==> src/rtl/hpu_seq_if.sv <==
`timescale 1ns/1ps
// hpu_seq_if: groups the job-sequencer control and status signals.
//   master : host/datapath side. Drives config pulses, get_fin and the
//            M_AXIS handshake monitor, and observes the status outputs.
//   slave  : the sequencer (hpu_seq).
// Signals:
//   cfg_start/cfg_abort        one-cycle command pulses
//   cfg_item_num               item-memory vector count (CNT_W)
//   cfg_addr_i/cfg_addr_j      loop bounds to latch (ADDR_W)
//   get_fin                    input consumption finished pulse
//   dst_valid/ready/last       output stream handshake monitor
//   gen/run                    datapath enables
//   item_a                     item-memory write address
//   addr_i/addr_j              latched loop bounds
//   busy/done/aborted          job status
//   run_cycles                 saturating RUN+DRAIN cycle count
interface hpu_seq_if #(
  parameter int CNT_W  = 16,
  parameter int ADDR_W = 20
);
  logic              cfg_start;
  logic              cfg_abort;
  logic [CNT_W-1:0]  cfg_item_num;
  logic [ADDR_W-1:0] cfg_addr_i;
  logic [ADDR_W-1:0] cfg_addr_j;
  logic              get_fin;
  logic              dst_valid;
  logic              dst_ready;
  logic              dst_last;
  logic              gen;
  logic              run;
  logic [CNT_W-1:0]  item_a;
  logic [ADDR_W-1:0] addr_i;
  logic [ADDR_W-1:0] addr_j;
  logic              busy;
  logic              done;
  logic              aborted;
  logic [31:0]       run_cycles;

  modport master (
    output cfg_start, cfg_abort, cfg_item_num, cfg_addr_i, cfg_addr_j,
           get_fin, dst_valid, dst_ready, dst_last,
    input  gen, run, item_a, addr_i, addr_j, busy, done, aborted, run_cycles
  );

  modport slave (
    input  cfg_start, cfg_abort, cfg_item_num, cfg_addr_i, cfg_addr_j,
           get_fin, dst_valid, dst_ready, dst_last,
    output gen, run, item_a, addr_i, addr_j, busy, done, aborted, run_cycles
  );
endinterface

==> src/rtl/hpu_seq.sv <==
`timescale 1ns/1ps
// hpu_seq: HPU job sequencer.
// On a start pulse it latches the job config, drives gen for exactly
// cfg_item_num cycles (item_a = 0..N-1), then drives run through RUN and
// DRAIN until the last output beat is accepted. Abort returns to IDLE.
// Ports:
//   clk  datapath clock
//   rst  asynchronous, active-high reset
//   bus  hpu_seq_if.slave (config/handshake inputs, status outputs)
// All outputs are registered; gen/run/busy are decoded from the next state
// so they change on the same edge as the state itself.
module hpu_seq #(
  parameter int CNT_W  = 16,
  parameter int ADDR_W = 20
) (
  input logic       clk,
  input logic       rst,
  hpu_seq_if.slave  bus
);

  typedef enum logic [2:0] {
    S_IDLE,
    S_GEN,
    S_RUN,
    S_DRAIN,
    S_DONE
  } state_t;

  state_t            r_state;
  state_t            w_state_nxt;

  logic [CNT_W-1:0]  r_count;
  logic [CNT_W-1:0]  r_item_a;
  logic [ADDR_W-1:0] r_addr_i;
  logic [ADDR_W-1:0] r_addr_j;
  logic [31:0]       r_run_cycles;
  logic              r_gen;
  logic              r_run;
  logic              r_busy;
  logic              r_done;
  logic              r_aborted;

  logic w_start;
  logic w_abort;
  logic w_last_beat;
  logic w_gen_end;
  logic w_in_run;

  // Abort beats start when both arrive together; abort in IDLE is a no-op.
  assign w_abort     = bus.cfg_abort && (r_state != S_IDLE);
  assign w_start     = bus.cfg_start && !bus.cfg_abort &&
                       ((r_state == S_IDLE) || (r_state == S_DONE));
  assign w_last_beat = bus.dst_valid && bus.dst_ready && bus.dst_last;
  assign w_gen_end   = (r_item_a == r_count - CNT_W'(1));
  assign w_in_run    = (r_state == S_RUN) || (r_state == S_DRAIN);

  always_ff @(posedge clk or posedge rst) begin
    if (rst) begin
      r_state <= S_IDLE;
    end else begin
      // NOTE: non-blocking for all clocked state so every register samples
      // pre-edge values regardless of statement order.
      r_state <= w_state_nxt;
    end
  end

  always_comb begin
    // NOTE: default assigned first so no path leaves it unassigned (no latch).
    w_state_nxt = r_state;
    unique case (r_state)
      S_IDLE, S_DONE: if (w_start)
        w_state_nxt = (bus.cfg_item_num != '0) ? S_GEN : S_RUN;
      S_GEN:   if (w_gen_end)    w_state_nxt = S_RUN;
      S_RUN:   if (bus.get_fin)  w_state_nxt = S_DRAIN;
      S_DRAIN: if (w_last_beat)  w_state_nxt = S_DONE;
      default:                   w_state_nxt = S_IDLE;
    endcase
    if (w_abort) w_state_nxt = S_IDLE;
  end

  always_ff @(posedge clk or posedge rst) begin
    if (rst) begin
      r_count      <= '0;
      r_item_a     <= '0;
      r_addr_i     <= '0;
      r_addr_j     <= '0;
      r_run_cycles <= '0;
      r_gen        <= 1'b0;
      r_run        <= 1'b0;
      r_busy       <= 1'b0;
      r_done       <= 1'b0;
      r_aborted    <= 1'b0;
    end else begin
      r_gen  <= (w_state_nxt == S_GEN);
      r_run  <= (w_state_nxt == S_RUN) || (w_state_nxt == S_DRAIN);
      r_busy <= (w_state_nxt == S_GEN) || (w_state_nxt == S_RUN) ||
                (w_state_nxt == S_DRAIN);
      if (w_start) begin
        r_addr_i     <= bus.cfg_addr_i;
        r_addr_j     <= bus.cfg_addr_j;
        r_count      <= bus.cfg_item_num;
        r_item_a     <= '0;
        r_run_cycles <= '0;
        r_done       <= 1'b0;
        r_aborted    <= 1'b0;
      end else if (w_abort) begin
        // item_a and run_cycles freeze so the host can see how far it got.
        r_aborted <= 1'b1;
        r_done    <= 1'b0;
      end else begin
        // item_a stops at count-1 on the last GEN cycle and holds there.
        if ((r_state == S_GEN) && !w_gen_end)
          r_item_a <= r_item_a + CNT_W'(1);
        if (w_in_run && (r_run_cycles != 32'hFFFF_FFFF))
          r_run_cycles <= r_run_cycles + 32'd1;
        if ((r_state == S_DRAIN) && w_last_beat)
          r_done <= 1'b1;
      end
    end
  end

  assign bus.gen        = r_gen;
  assign bus.run        = r_run;
  assign bus.item_a     = r_item_a;
  assign bus.addr_i     = r_addr_i;
  assign bus.addr_j     = r_addr_j;
  assign bus.busy       = r_busy;
  assign bus.done       = r_done;
  assign bus.aborted    = r_aborted;
  assign bus.run_cycles = r_run_cycles;

endmodule

==> src/flat_wrapper.sv <==
// flat-port wrapper written by rule: the top's interface ports become plain ports
module hpu_seq_flat 
#(
  parameter int CNT_W  = 16,
  parameter int ADDR_W = 20
)
  (clk, rst, bus_cfg_start, bus_cfg_abort, bus_cfg_item_num, bus_cfg_addr_i, bus_cfg_addr_j, bus_get_fin, bus_dst_valid, bus_dst_ready, bus_dst_last, bus_gen, bus_run, bus_item_a, bus_addr_i, bus_addr_j, bus_busy, bus_done, bus_aborted, bus_run_cycles);
  hpu_seq_if #(.CNT_W(CNT_W), .ADDR_W(ADDR_W)) bus_i ();
  input logic clk;
  input logic rst;
  input wire logic [$bits(bus_i.cfg_start)-1:0] bus_cfg_start;
  input wire logic [$bits(bus_i.cfg_abort)-1:0] bus_cfg_abort;
  input wire logic [$bits(bus_i.cfg_item_num)-1:0] bus_cfg_item_num;
  input wire logic [$bits(bus_i.cfg_addr_i)-1:0] bus_cfg_addr_i;
  input wire logic [$bits(bus_i.cfg_addr_j)-1:0] bus_cfg_addr_j;
  input wire logic [$bits(bus_i.get_fin)-1:0] bus_get_fin;
  input wire logic [$bits(bus_i.dst_valid)-1:0] bus_dst_valid;
  input wire logic [$bits(bus_i.dst_ready)-1:0] bus_dst_ready;
  input wire logic [$bits(bus_i.dst_last)-1:0] bus_dst_last;
  output wire logic [$bits(bus_i.gen)-1:0] bus_gen;
  output wire logic [$bits(bus_i.run)-1:0] bus_run;
  output wire logic [$bits(bus_i.item_a)-1:0] bus_item_a;
  output wire logic [$bits(bus_i.addr_i)-1:0] bus_addr_i;
  output wire logic [$bits(bus_i.addr_j)-1:0] bus_addr_j;
  output wire logic [$bits(bus_i.busy)-1:0] bus_busy;
  output wire logic [$bits(bus_i.done)-1:0] bus_done;
  output wire logic [$bits(bus_i.aborted)-1:0] bus_aborted;
  output wire logic [$bits(bus_i.run_cycles)-1:0] bus_run_cycles;
  assign bus_i.cfg_start = bus_cfg_start;
  assign bus_i.cfg_abort = bus_cfg_abort;
  assign bus_i.cfg_item_num = bus_cfg_item_num;
  assign bus_i.cfg_addr_i = bus_cfg_addr_i;
  assign bus_i.cfg_addr_j = bus_cfg_addr_j;
  assign bus_i.get_fin = bus_get_fin;
  assign bus_i.dst_valid = bus_dst_valid;
  assign bus_i.dst_ready = bus_dst_ready;
  assign bus_i.dst_last = bus_dst_last;
  assign bus_gen = bus_i.gen;
  assign bus_run = bus_i.run;
  assign bus_item_a = bus_i.item_a;
  assign bus_addr_i = bus_i.addr_i;
  assign bus_addr_j = bus_i.addr_j;
  assign bus_busy = bus_i.busy;
  assign bus_done = bus_i.done;
  assign bus_aborted = bus_i.aborted;
  assign bus_run_cycles = bus_i.run_cycles;
  hpu_seq #(.CNT_W(CNT_W), .ADDR_W(ADDR_W)) u_core (.clk(clk), .rst(rst), .bus(bus_i));
endmodule
==> config.mk <==
export PLATFORM = asap7
export DESIGN_NAME = hpu_seq_flat
export DESIGN_NICKNAME = d
export VERILOG_FILES = /design/src/rtl/hpu_seq_if.sv /design/src/rtl/hpu_seq.sv /design/src/flat_wrapper.sv
export SDC_FILE = /design/constraint.sdc
export NUM_CORES = 1
export LEC_CHECK = 0
export BUFFER_PORTS_ARGS = -buffer_cell BUFx2_ASAP7_75t_R
export CAP_MARGIN = 20
export CORE_UTILIZATION = 60
export CORNER = WC
export DETAILED_ROUTE_END_ITERATION = 6
export GPL_TIMING_DRIVEN = 0
export MAX_ROUTING_LAYER = M5
export PLACE_DENSITY = 0.94
export SYNTH_ARGS = -nofsm -noshare
export SYNTH_HDL_FRONTEND = slang
export SYNTH_SLANG_ARGS = --single-unit
==> constraint.sdc <==
# times in ps, capacitances in fF
create_clock -name clk -period 890 [get_ports clk]
set_clock_uncertainty 5 [all_clocks]
set_input_delay 133.5 -clock clk [delete_from_list [all_inputs] [get_ports clk]]
set_output_delay 133.5 -clock clk [all_outputs]
set_load 1 [all_outputs]
==> impl_metrics.yaml, run 1 <==
outcome:
  status: "complete, no violations"
die:
  ioPinCount: 157
  die_x_um: 14.25
  num_rows: 45
  die_y_um: 14.25
  initial_utilization_pct: 60.75
  die_area_sq_um: 203.1
  core_sq_um: 148.3
placed_design:
  port_buffers: 156
  place.detailed.hpwl_mm: 1.504
  place_congestion: 0.6114
  dpl.cell_count: 1004
  placed_area_sq_um: 109.6
critical_path:
  slowest_stage: "DFFASRHQNx1"
  r2r_slack_ps: 222
  critPathBufInv: 2
  worstPathRequired_ps: 981
  start_kind: "register"
  path_cells: "OR4x1, OR3x1, OR4x1, OAI21x1, BUFx3, AND2x2, OAI21x1, OA211x2, BUFx2"
  crit_fanout: 10
  cp.arrival_ps: 759
  path_class: "register to register"
  critPathMaxStageDelay_ps: 129
  cp-end-kind: "register"
  cp_top_family: "simple AND/OR/NAND/NOR gates"
power_and_ir_drop:
  power_frac_seq_pct: 42.0
  clkPwrFrac_pct: 13.9
  p_per_area_mw_per_mm2: 3895
  pwr-share-comb_pct: 44.1
  irDropWorstVdd_mv: 1.395
  internal_power_mw: 0.2828
  sw_frac_of_total_pct: 34.46
  p_leak_nw: 1210
  switchingPower_mw: 0.1493
grt:
  track_usage_pct: 14.91
  grt_pass1_wl_mm: 3.054
  grt_pass1_vias: 6308
  grt_start_max_net_pins: 42
  grt-ovfl-total: 0
clock_network:
  cts_hold_buffers: 0
  h-tree-depth: 3
  clkLatencyLatePin_ps: 99
  clk_pin_slew_ps: 47
  cts_buffers: 9
  cts.sinks: 111
  postCtsResizedCells: 0
  cts_buffer_depth: 2
  cts_tree: "done"
  cts_setup_buffers: 0
  cts-root-buf: "BUFx4"
sta:
  relSlewSlack_pct: 63.36
  rsz0062_at_grt: "false"
  hold_viol_final: 0
  finalSetupViolations: 0
  tns_ps: 0
  timing.fmax_ghz: 1.497
  finalCritPeriodShare_pct: 75.05
  slew_viol_final: 0
  holdWs_ps: 45.70
  min_period_ps: 667.9
  worst_slew_pin_slew_ps: 117.3
detailed_routing:
  routedWlPerCell_um: 1.890
  dr.first_iter.drc_count: 188
  via_per_inst: 6.872
  firstDrtPassIters: 4
  drtAntennaViolNets: 0
  wl_mm: 1.928
  route.detailed.drc: 0
  vias: 7009
synth:
  synth_cell_types: 32
  synth_area_sq_um: 90.08
  netlist.area_leader.share_pct: 46.71
  synth.avg_cell_area_sq_um: 0.1394
  seq_area_frac_synth_pct: 46.71
  netlist.top_cell.by_area: "DFFASRHQNx1"
  synthTopCellsByArea: "DFFASRHQNx1 47%, OA21x2 8.6%, INVx1 5.2%, OR2x2 4.8%, XNOR2x2 4.1%"
  synthCells: 646
  yosysWarningCount: 1
  synth-seq-cells: 111
layout:
  area_growth_syn_to_layout_pct: 23.52
  fin_nets: 989
  antenna_cells: 0
  final_cells: 1020
  postLayoutCoreUtil_pct: 75.03
  drive_gt1_share_pct: 43.98
  finalInstanceArea_sq_um: 111.3
run:
  cap_violations: 0
worst_hold_path:
  hold_path.class: "primary input to async pin"
power groups by stage:
stage / Combinational [mW] / Sequential, mW / Clock [mW]
2_1_floorplan: 0.140 / 0.181 / 0
3_5_place_dp: 0.191 / 0.185 / 0
3_3_place_gp: 0.188 / 0.185 / 0
6_report: 0.191 / 0.182 / 0.0603
4_1_cts: 0.192 / 0.181 / 0.0606
5_1_grt: 0.201 / 0.184 / 0.0640
through the flow:
step	setup slack [ps]	total power [mW]
after floorplan	228.1	0.3212
after detailed placement	240.4	0.3755
after global placement	63.39	0.3725
after global routing	211.2	0.4490
final	222.1	0.4333
after CTS	231.9	0.4335
path summary, 6_finish.rpt:
kind / startpoint / to / depth (start not counted)
worst min register to register: u_core.bus.aborted / u_core.bus.aborted / 1
min in group clk: bus_cfg_item_num[15] / u_core.r_count[15] / 2
worst max register to register: u_core.bus.run_cycles[0] / u_core.bus.run_cycles[23] / 9
worst min-delay path: rst / u_core.bus.addr_j[5] / 2
max in group asynchronous: rst / u_core.bus.addr_j[15] / 4
worst max-delay path: u_core.bus.run_cycles[0] / u_core.bus.run_cycles[23] / 9
synthesized netlist by cell type:
master / n
AND2x2: 17
AND3x1: 29
AND4x1: 8
AND4x2: 1
AND5x1: 5
AO21x1: 30
AO221x1: 2
AO22x2: 1
AO31x2: 1
AO32x1: 3
AO33x2: 1
AOI211x1: 1
AOI21x1: 5
BUFx2: 37
BUFx3: 1
BUFx6f: 4
DFFASRHQNx1: 111
INVx1: 107
NAND2x1: 20
NAND3x1: 4
NOR2x1: 10
NOR3x1: 2
OA211x2: 18
OA21x2: 76
OAI21x1: 23
OR2x2: 49
OR3x1: 25
OR4x1: 21
OR5x1: 5
TIEHIx1: 1
XNOR2x2: 23
XOR2x2: 5
logic make-up after synthesis:
| logic type | count (synthesis) | synth area share [%] |
|---|---|---|
| flops | 111 | 46.71 |
| simple gates | 196 | 20.35 |
| other cells | 1 | 0.04856 |
| buf+inv | 149 | 8.935 |
| compound gates | 161 | 18.97 |
| xor+xnor | 28 | 4.985 |
final cells by class:
| class | count | area (sq um) |
|---|---|---|
| multi-input cells | 385 | 39.91 |
| fillers | 761 | 37.02 |
| well taps | 90 | 2.624 |
| inverters | 107 | 4.724 |
| flip-flops and latches | 111 | 42.08 |
| clock inverters | 4 | 0.3499 |
| clock buffers | 12 | 1.341 |
| tie cells | 111 | 4.855 |
| repair buffers | 158 | 12.01 |
| plain buffers | 42 | 3.368 |
state kept, by name (all words and copies together), names as in the netlist:
signal                 flops
u_core.bus.aborted         1
u_core.bus.addr_i         20
u_core.bus.addr_j         20
u_core.bus.busy            1
u_core.bus.done            1
u_core.bus.gen             1
u_core.bus.item_a         16
u_core.bus.run_cycles     32
u_core.r_count            16
u_core.r_state             3
placed cells by master, fill, tap and decap left out, types with 3 or more instances in the layout:
cell	netlist	routed
BUFx2	37	194
DFFASRHQNx1	111	111
TIEHIx1	1	111
INVx1	107	106
OA21x2	76	76
OR2x2	49	49
AO21x1	30	30
AND3x1	29	29
OR3x1	25	25
XNOR2x2	23	23
OAI21x1	23	23
OR4x1	21	21
NAND2x1	20	20
OA211x2	18	18
AND2x2	17	17
NOR2x1	10	10
BUFx4	0	9
AND4x1	8	8
AOI21x1	5	5
OR5x1	5	5
AND5x1	5	5
XOR2x2	5	5
BUFx6f	4	4
NAND3x1	4	4
AO32x1	3	3
per-layer routing:
layer  GRT usage [%]  wire [um]  vias up
M1                 -          -     2583
M2             27.04        686     3740
M3             22.41        927      578
M4             2.792        219      108
M5             4.105         95        0
M6                 -          0        0
M7                 -          0        -
worst register-to-register path: stages, from the launching register on:
cell and delay (ps):
DFFASRHQNx1 129, OR4x1 92, OR3x1 86, OR4x1 83, OAI21x1 45, BUFx3 58
AND2x2 61, OAI21x1 21, OA211x2 56, BUFx2 31
Note: power is estimated with default switching activity, not from simulation.
==> run 2: changes to the inputs <==
- CORE_UTILIZATION: 60 -> 50
- PLACE_DENSITY: 0.94 -> 0.84
- clock period: 890 -> 560 ps (I/O delays scaled with it)
==> run 2 against run 1 <==
  * The flow now finishes with violations (setup timing)
  * Sequential power increased by 54%
  * Sequential share of layout area decreased by 1.8 points
  * Worst setup slack got worse by 240 ps
  * Critical path type unchanged
  * Power increased by 65%
  * Clock power increased by 60%
  * Largest power group unchanged
  * Register-to-register slack got worse by 240 ps
  * Routed wire length increased by 8.0%
  * Count of clock-buffer cells in the layout decreased by 2
==> impl_metrics.yaml, run 2 (synthesis gave the netlist of run 1 again) <==
critical_path:
  r2r_slack_ps: -21
  r2r_cells: 10
  cp-end-kind: "register"
  cp_top_family: "simple AND/OR/NAND/NOR gates"
  r2r-start: "u_core.r_count[6]"
  start_kind: "register"
  worstPathRequired_ps: 652
  cp.arrival_ps: 672
  cpMostUsedCell: "BUFx6f"
  critPathMaxStageDelay_ps: 109
  path_class: "register to register"
  critPathBufInv: 3
  path_cells: "AND4x1, BUFx6f, AND4x1, XNOR2x2, OR4x1, OR3x1, BUFx6f, BUFx6f, OA211x2, AO21x1"
  reg2reg_to: "u_core.bus.item_a[6]"
  crit_fanout: 6
  slowest_stage: "DFFASRHQNx1"
grt:
  grt_pass1_wl_mm: 3.269
  gr-usage-m2_pct: 24.98
  grt_start_max_net_pins: 46
  grt_use_m4_pct: 2.706
  grt.m3_usage_pct: 20.06
  grt_pass1_vias: 6533
  track_usage_pct: 13.79
  grt_busiest_layer: "M2"
  grt-ovfl-total: 0
detailed_routing:
  via_per_inst: 6.599
  wl_m3_um: 968
  routedWlPerCell_um: 1.916
  route.detailed.drc: 0
  vias: 7173
  wl_m2_um: 769
  wl_m4_um: 226
  drtAntennaViolNets: 0
  wl_mm: 2.083
  dr.first_iter.drc_count: 123
  firstDrtPassIters: 4
clock_network:
  cts_tree: "done"
  cts-root-buf: "BUFx4"
  h-tree-depth: 3
  clk_pin_slew_ps: 49
  cts_buffers: 9
  cts.sinks: 111
  clkLatencyLatePin_ps: 103
  cts_buffer_depth: 2
sta:
  finalCritPeriodShare_pct: 103.7
  layout_setup_ws_ps: -20.64
  hold_viol_final: 0
  min_period_ps: 580.6
  finalSetupViolations: 18
  relSlewSlack_pct: 64.60
  worst_slew_pin_slew_ps: 113.3
  timing.fmax_ghz: 1.722
  rsz0062_at_grt: "true"
  slew_viol_final: 0
  tns_ps: -224.7
  holdWs_ps: 5.849
outcome:
  violations: "setup timing"
  status: "complete, but fails checks"
layout:
  final_cell_mix: "239 x BUFx2, 111 x DFFASRHQNx1, 111 x TIEHIx1, 106 x INVx1, 76 x OA21x2"
  drive_gt1_share_pct: 47.52
  largest_register_ffs: 32
  fin_nets: 1048
  antenna_cells: 0
  area_growth_syn_to_layout_pct: 29.52
  final_cells: 1087
  final_common_cell: "BUFx2"
power_and_ir_drop:
  p_per_area_mw_per_mm2: 6131
  internal_power_mw: 0.4623
  switchingPower_mw: 0.2517
  clkPwrFrac_pct: 13.5
  irDropWorstVdd_mv: 1.906
  power_frac_seq_pct: 39.1
  p_leak_nw: 1318
  pwr-share-comb_pct: 47.4
  sw_frac_of_total_pct: 35.18
die:
  die_y_um: 15.42
  num_rows: 49
  die_area_sq_um: 237.8
  initial_utilization_pct: 50.84
  core_sq_um: 177.2
  ioPinCount: 157
  die_x_um: 15.42
placed_design:
  dp_slack_ps: -58.20
  dpl.cell_count: 1012
  place.detailed.hpwl_mm: 1.519
  place_congestion: 0.6054
  port_buffers: 156
worst_hold_path:
  hold_end: "u_core.r_count[3]"
  hold_path.class: "primary input to register"
  hold_depth: 2
  worstHoldStart: "bus_cfg_item_num[3]"
run:
  cap_violations: 0
## run 2: timing repair
item,in CTS,in global routing
hold buffers,1,4
hold endpoints to repair,24,4
cloned,2,1
pin swaps,12,9
resized for setup,5,7
setup buffers,41,11
endpoints found under the setup margin,47,26
## run 2: layer usage
layer	vias to the layer above	part of all wire, %
M1	2701	-
M2	3836	37
M3	527	46
M4	109	11
M5	0	5.7
M6	0	0
M7	-	0
## run 2: metrics by stage
stage	total power, mW	area, sq um	util (%)
2_1_floorplan	0.5099	95.18	-
3_3_place_gp	0.5927	109.4	61.75
3_5_place_dp	0.5980	110.2	62.20
4_1_cts	0.7098	115.3	65.09
5_1_grt	0.7419	116.7	65.85
6_report	0.7153	116.7	65.85
## run 2: how the worst max path moves through the flow
stage | startpoint | endpoint | slack [ps] | cells after the start
2_1_floorplan | u_core.r_count[0] | u_core.bus.gen | -14 | 10
3_3_place_gp | u_core.bus.run_cycles[0] | u_core.bus.run_cycles[10] | -59 | 9
3_5_place_dp | u_core.bus.run_cycles[0] | u_core.bus.run_cycles[10] | -58 | 9
4_1_cts | u_core.r_count[1] | u_core.bus.item_a[9] | -19 | 11
5_1_grt | u_core.r_count[6] | u_core.bus.item_a[11] | -32 | 11
6_report | u_core.r_count[6] | u_core.bus.item_a[6] | -21 | 10
## run 2: power by group through the flow
stage | registers [mW] | clock network, mW | logic (mW)
floorplan | 0.287 | 0 | 0.223
global placement | 0.293 | 0 | 0.300
detailed placement | 0.293 | 0 | 0.305
CTS | 0.279 | 0.0968 | 0.334
global route | 0.283 | 0.103 | 0.356
finish | 0.280 | 0.0965 | 0.339
## run 2: final cells by class
cell class,count,area [sq um]
sequential,111,42.08
tie,111,4.855
timing repair buffer,218,16.74
buffer,41,3.558
tap,98,2.858
inverter,107,4.739
clock inverter,6,0.8602
clock buffer,10,0.9914
multi-input combinational,385,39.99
fill,915,60.51
==> run 3: changes to the inputs <==
- ABC_AREA: default -> 1
- BUFFER_PORTS_ARGS: -buffer_cell BUFx2_ASAP7_75t_R -> -buffer_cell BUFx4_ASAP7_75t_R
- CORE_UTILIZATION: 50 -> 25
- PLACE_DENSITY: 0.84 -> 0.51
==> run 3 against run 2 <==
  * The flow still finishes with violations (setup timing)
  * Fmax rose by 0.37%
  * Critical path depth rose by 4
  * Final cell count rose by 22%
  * Routed wire length rose by 26%
  * Sequential cell count did not move
  * Synthesized area rose by 20%
  * Critical endpoint is now u_core.bus.item_a[9]
  * Largest power group unchanged
==> impl_metrics.yaml, run 3 <==
sta:
  finalCritPeriodShare_pct: 103.3
  worst_slew_pin_slew_ps: 120.4
  rsz0062_at_grt: "true"
  timing.fmax_ghz: 1.729
  holdWs_ps: 16.01
  relSlewSlack_pct: 62.36
  layout_setup_ws_ps: -18.53
  min_period_ps: 578.5
  slew_viol_final: 0
  hold_viol_final: 0
  finalSetupViolations: 17
synth:
  async_reset_ff_share_pct: 100.0
  synth_area_sq_um: 108.1
  synth_commonest_cells: "119 x INVx1, 111 x DFFASRHQNx1, 99 x NAND2x1, 99 x NOR2x1, 66 x AO21x1"
  seq_area_frac_synth_pct: 38.92
  synth.avg_cell_area_sq_um: 0.1350
  netlist.area_leader.share_pct: 38.92
  synthTopCellsByArea: "DFFASRHQNx1 39%, NAND2x1 8.0%, NOR2x1 8.0%, NAND3x1 7.1%, OAI21x1 5.7%"
  synth-seq-cells: 111
  netlist.top_cell.by_area: "DFFASRHQNx1"
  synthCells: 801
  synth_cell_types: 34
  yosys.cell_count.top_type: "INVx1"
  synthFlopType: "DFFASRHQNx1"
  yosysWarningCount: 1
clock_network:
  cts_buffers: 9
  cts-root-buf: "BUFx4"
  clk_pin_slew_ps: 54
  h-tree-depth: 3
  cts.sinks: 111
  cts_buffer_depth: 2
  clkLatencyLatePin_ps: 108
  cts_tree: "done"
grt:
  grt-ovfl-total: 0
  grt_pass1_wl_mm: 4.031
  track_usage_pct: 8.188
  grt_start_max_net_pins: 36
  grt_pass1_vias: 7571
die:
  num_rows: 76
  die_area_sq_um: 519.7
  die_x_um: 22.80
  die_y_um: 22.80
  initial_utilization_pct: 25.41
  core_sq_um: 425.5
  ioPinCount: 157
critical_path:
  r2r_slack_ps: -19
  start_kind: "register"
  path_class: "register to register"
  r2r-start: "u_core.r_count[0]"
  reg2reg_to: "u_core.bus.item_a[9]"
  cp-end-kind: "register"
  r2r_cells: 14
  worstPathRequired_ps: 637
  cp.arrival_ps: 656
  crit_fanout: 10
detailed_routing:
  drtAntennaViolNets: 0
  wl_mm: 2.616
  route.detailed.drc: 0
  dr.first_iter.drc_count: 94
  vias: 7941
  routedWlPerCell_um: 1.968
  via_per_inst: 5.975
  firstDrtPassIters: 3
power_and_ir_drop:
  p_per_area_mw_per_mm2: 6081
  irDropWorstVdd_mv: 1.811
  p_leak_nw: 1610
placed_design:
  place_congestion: 0.5969
  placed_area_sq_um: 134.5
  place.detailed.hpwl_mm: 1.985
  port_buffers: 156
run:
  cap_violations: 0
layout:
  antenna_cells: 0
  finalInstanceArea_sq_um: 144.4
  fin_nets: 1236
  final_common_cell: "BUFx4"
  final_cell_mix: "165 x BUFx4, 115 x INVx1, 111 x DFFASRHQNx1, 111 x TIEHIx1, 107 x BUFx2"
  area_growth_syn_to_layout_pct: 33.54
  drive_gt1_share_pct: 35.17
  largest_register_ffs: 32
  postLayoutCoreUtil_pct: 33.93
outcome:
  status: "complete, but fails checks"
  violations: "setup timing"
worst_hold_path:
  hold_path.class: "primary input to async pin"
run 3: changes by cell type in the layout (fill, tap and decap cells not counted), moves of 23 or more:
cell / before / now
NOR2x1: 10 / 98
BUFx4: 9 / 165
AO21x1: 30 / 66
BUFx2: 239 / 107
NAND2x2: 0 / 23
OA21x2: 76 / 13
NAND2x1: 20 / 91
NAND3x1: 4 / 47
OR2x2: 49 / 0
OAI21x1: 23 / 53
XOR2x2: 5 / 33
OR3x1: 24 / 1
run 3: kinds of logic after synthesis:
kind of cell / after synthesis / share of synthesized area [%]
and+or+nand+nor: 325 / 31.82
buffers and inverters: 169 / 8.495
AOI/OAI and AO/OA: 156 / 14.93
DFF: 111 / 38.92
xor gates and xnor gates: 39 / 5.798
other: 1 / 0.04045
run 3: power by group:
| part | leakage [nW] | internal (mW) | switching, mW | total, mW |
|---|---|---|---|---|
| clock network | 26.4 | 0.0295 | 0.0707 | 0.100 |
| logic | 1350 | 0.250 | 0.256 | 0.508 |
| registers | 232 | 0.226 | 0.0440 | 0.270 |
run 3: area by class of cell:
cell class,count,area (sq um)
Clock inverter,7,0.9040
Timing Repair Buffer,250,23.87
Tap cell,152,4.432
Clock buffer,9,0.9185
Sequential cell,111,42.08
Buffer,36,3.353
Fill cell,2049,281.1
Tie cell,111,4.855
Inverter,133,6.138
Multi-Input combinational cell,520,57.84
run 3: what timing repair did:
item | 4_1_cts | 5_1_grt
hold endpoints to repair | 73 | 0
hold buffers | 57 | 0
endpoints found under the setup margin | 51 | 51
gates cloned | 1 | 0
pin swaps | 11 | 11
gates resized for setup | 17 | 10
setup buffers | 24 | 9
run 3: metrics by stage:
step	std cells	setup WS [ps]	TNS [ps]	total power, mW
2_1_floorplan	911	-51.98	-582.3	0.6186
3_3_place_gp	1219	-111.1	-2892	0.7422
3_5_place_dp	1222	-117.4	-2964	0.7448
4_1_cts	1320	-24.11	-326.8	0.8801
5_1_grt	1329	-43.70	-660.1	0.9244
6_report	1329	-18.53	-198.5	0.8781
run 3: critical path, cell delays in order (launching register included):
cell         delay [ps]
DFFASRHQNx1         118
NAND2x2              36
NOR2x2               41
BUFx6f               40
NAND3x2              35
AND2x2               40
OAI21x1              20
INVx1                23
NOR2x1               22
NAND3x1              31
OAI21x1              19
AOI21x1              32
BUFx6f               46
NAND2x1              24
NAND2x2              17
run 3: worst max path at each step:
stage | from | endpoint | slack, ps | cells after the start
floorplan | u_core.r_count[0] | u_core.bus.item_a[15] | -52 | 12
global placement | u_core.r_count[0] | u_core.bus.item_a[2] | -111 | 13
detailed placement | u_core.r_count[0] | u_core.bus.item_a[2] | -117 | 13
CTS | u_core.r_count[0] | u_core.bus.item_a[15] | -24 | 14
global route | u_core.r_count[0] | u_core.bus.item_a[9] | -44 | 14
finish | u_core.r_count[0] | u_core.bus.item_a[9] | -19 | 14
run 3: per-layer routing:
layer  GRT usage [%]  wire length, um  vias up
M7                 -                0        -
M6                 -                0        0
M5             2.242              105        0
M4             2.295              182       87
M3             11.60             1193      317
M2             14.86             1135     4402
M1                 -                -     3135
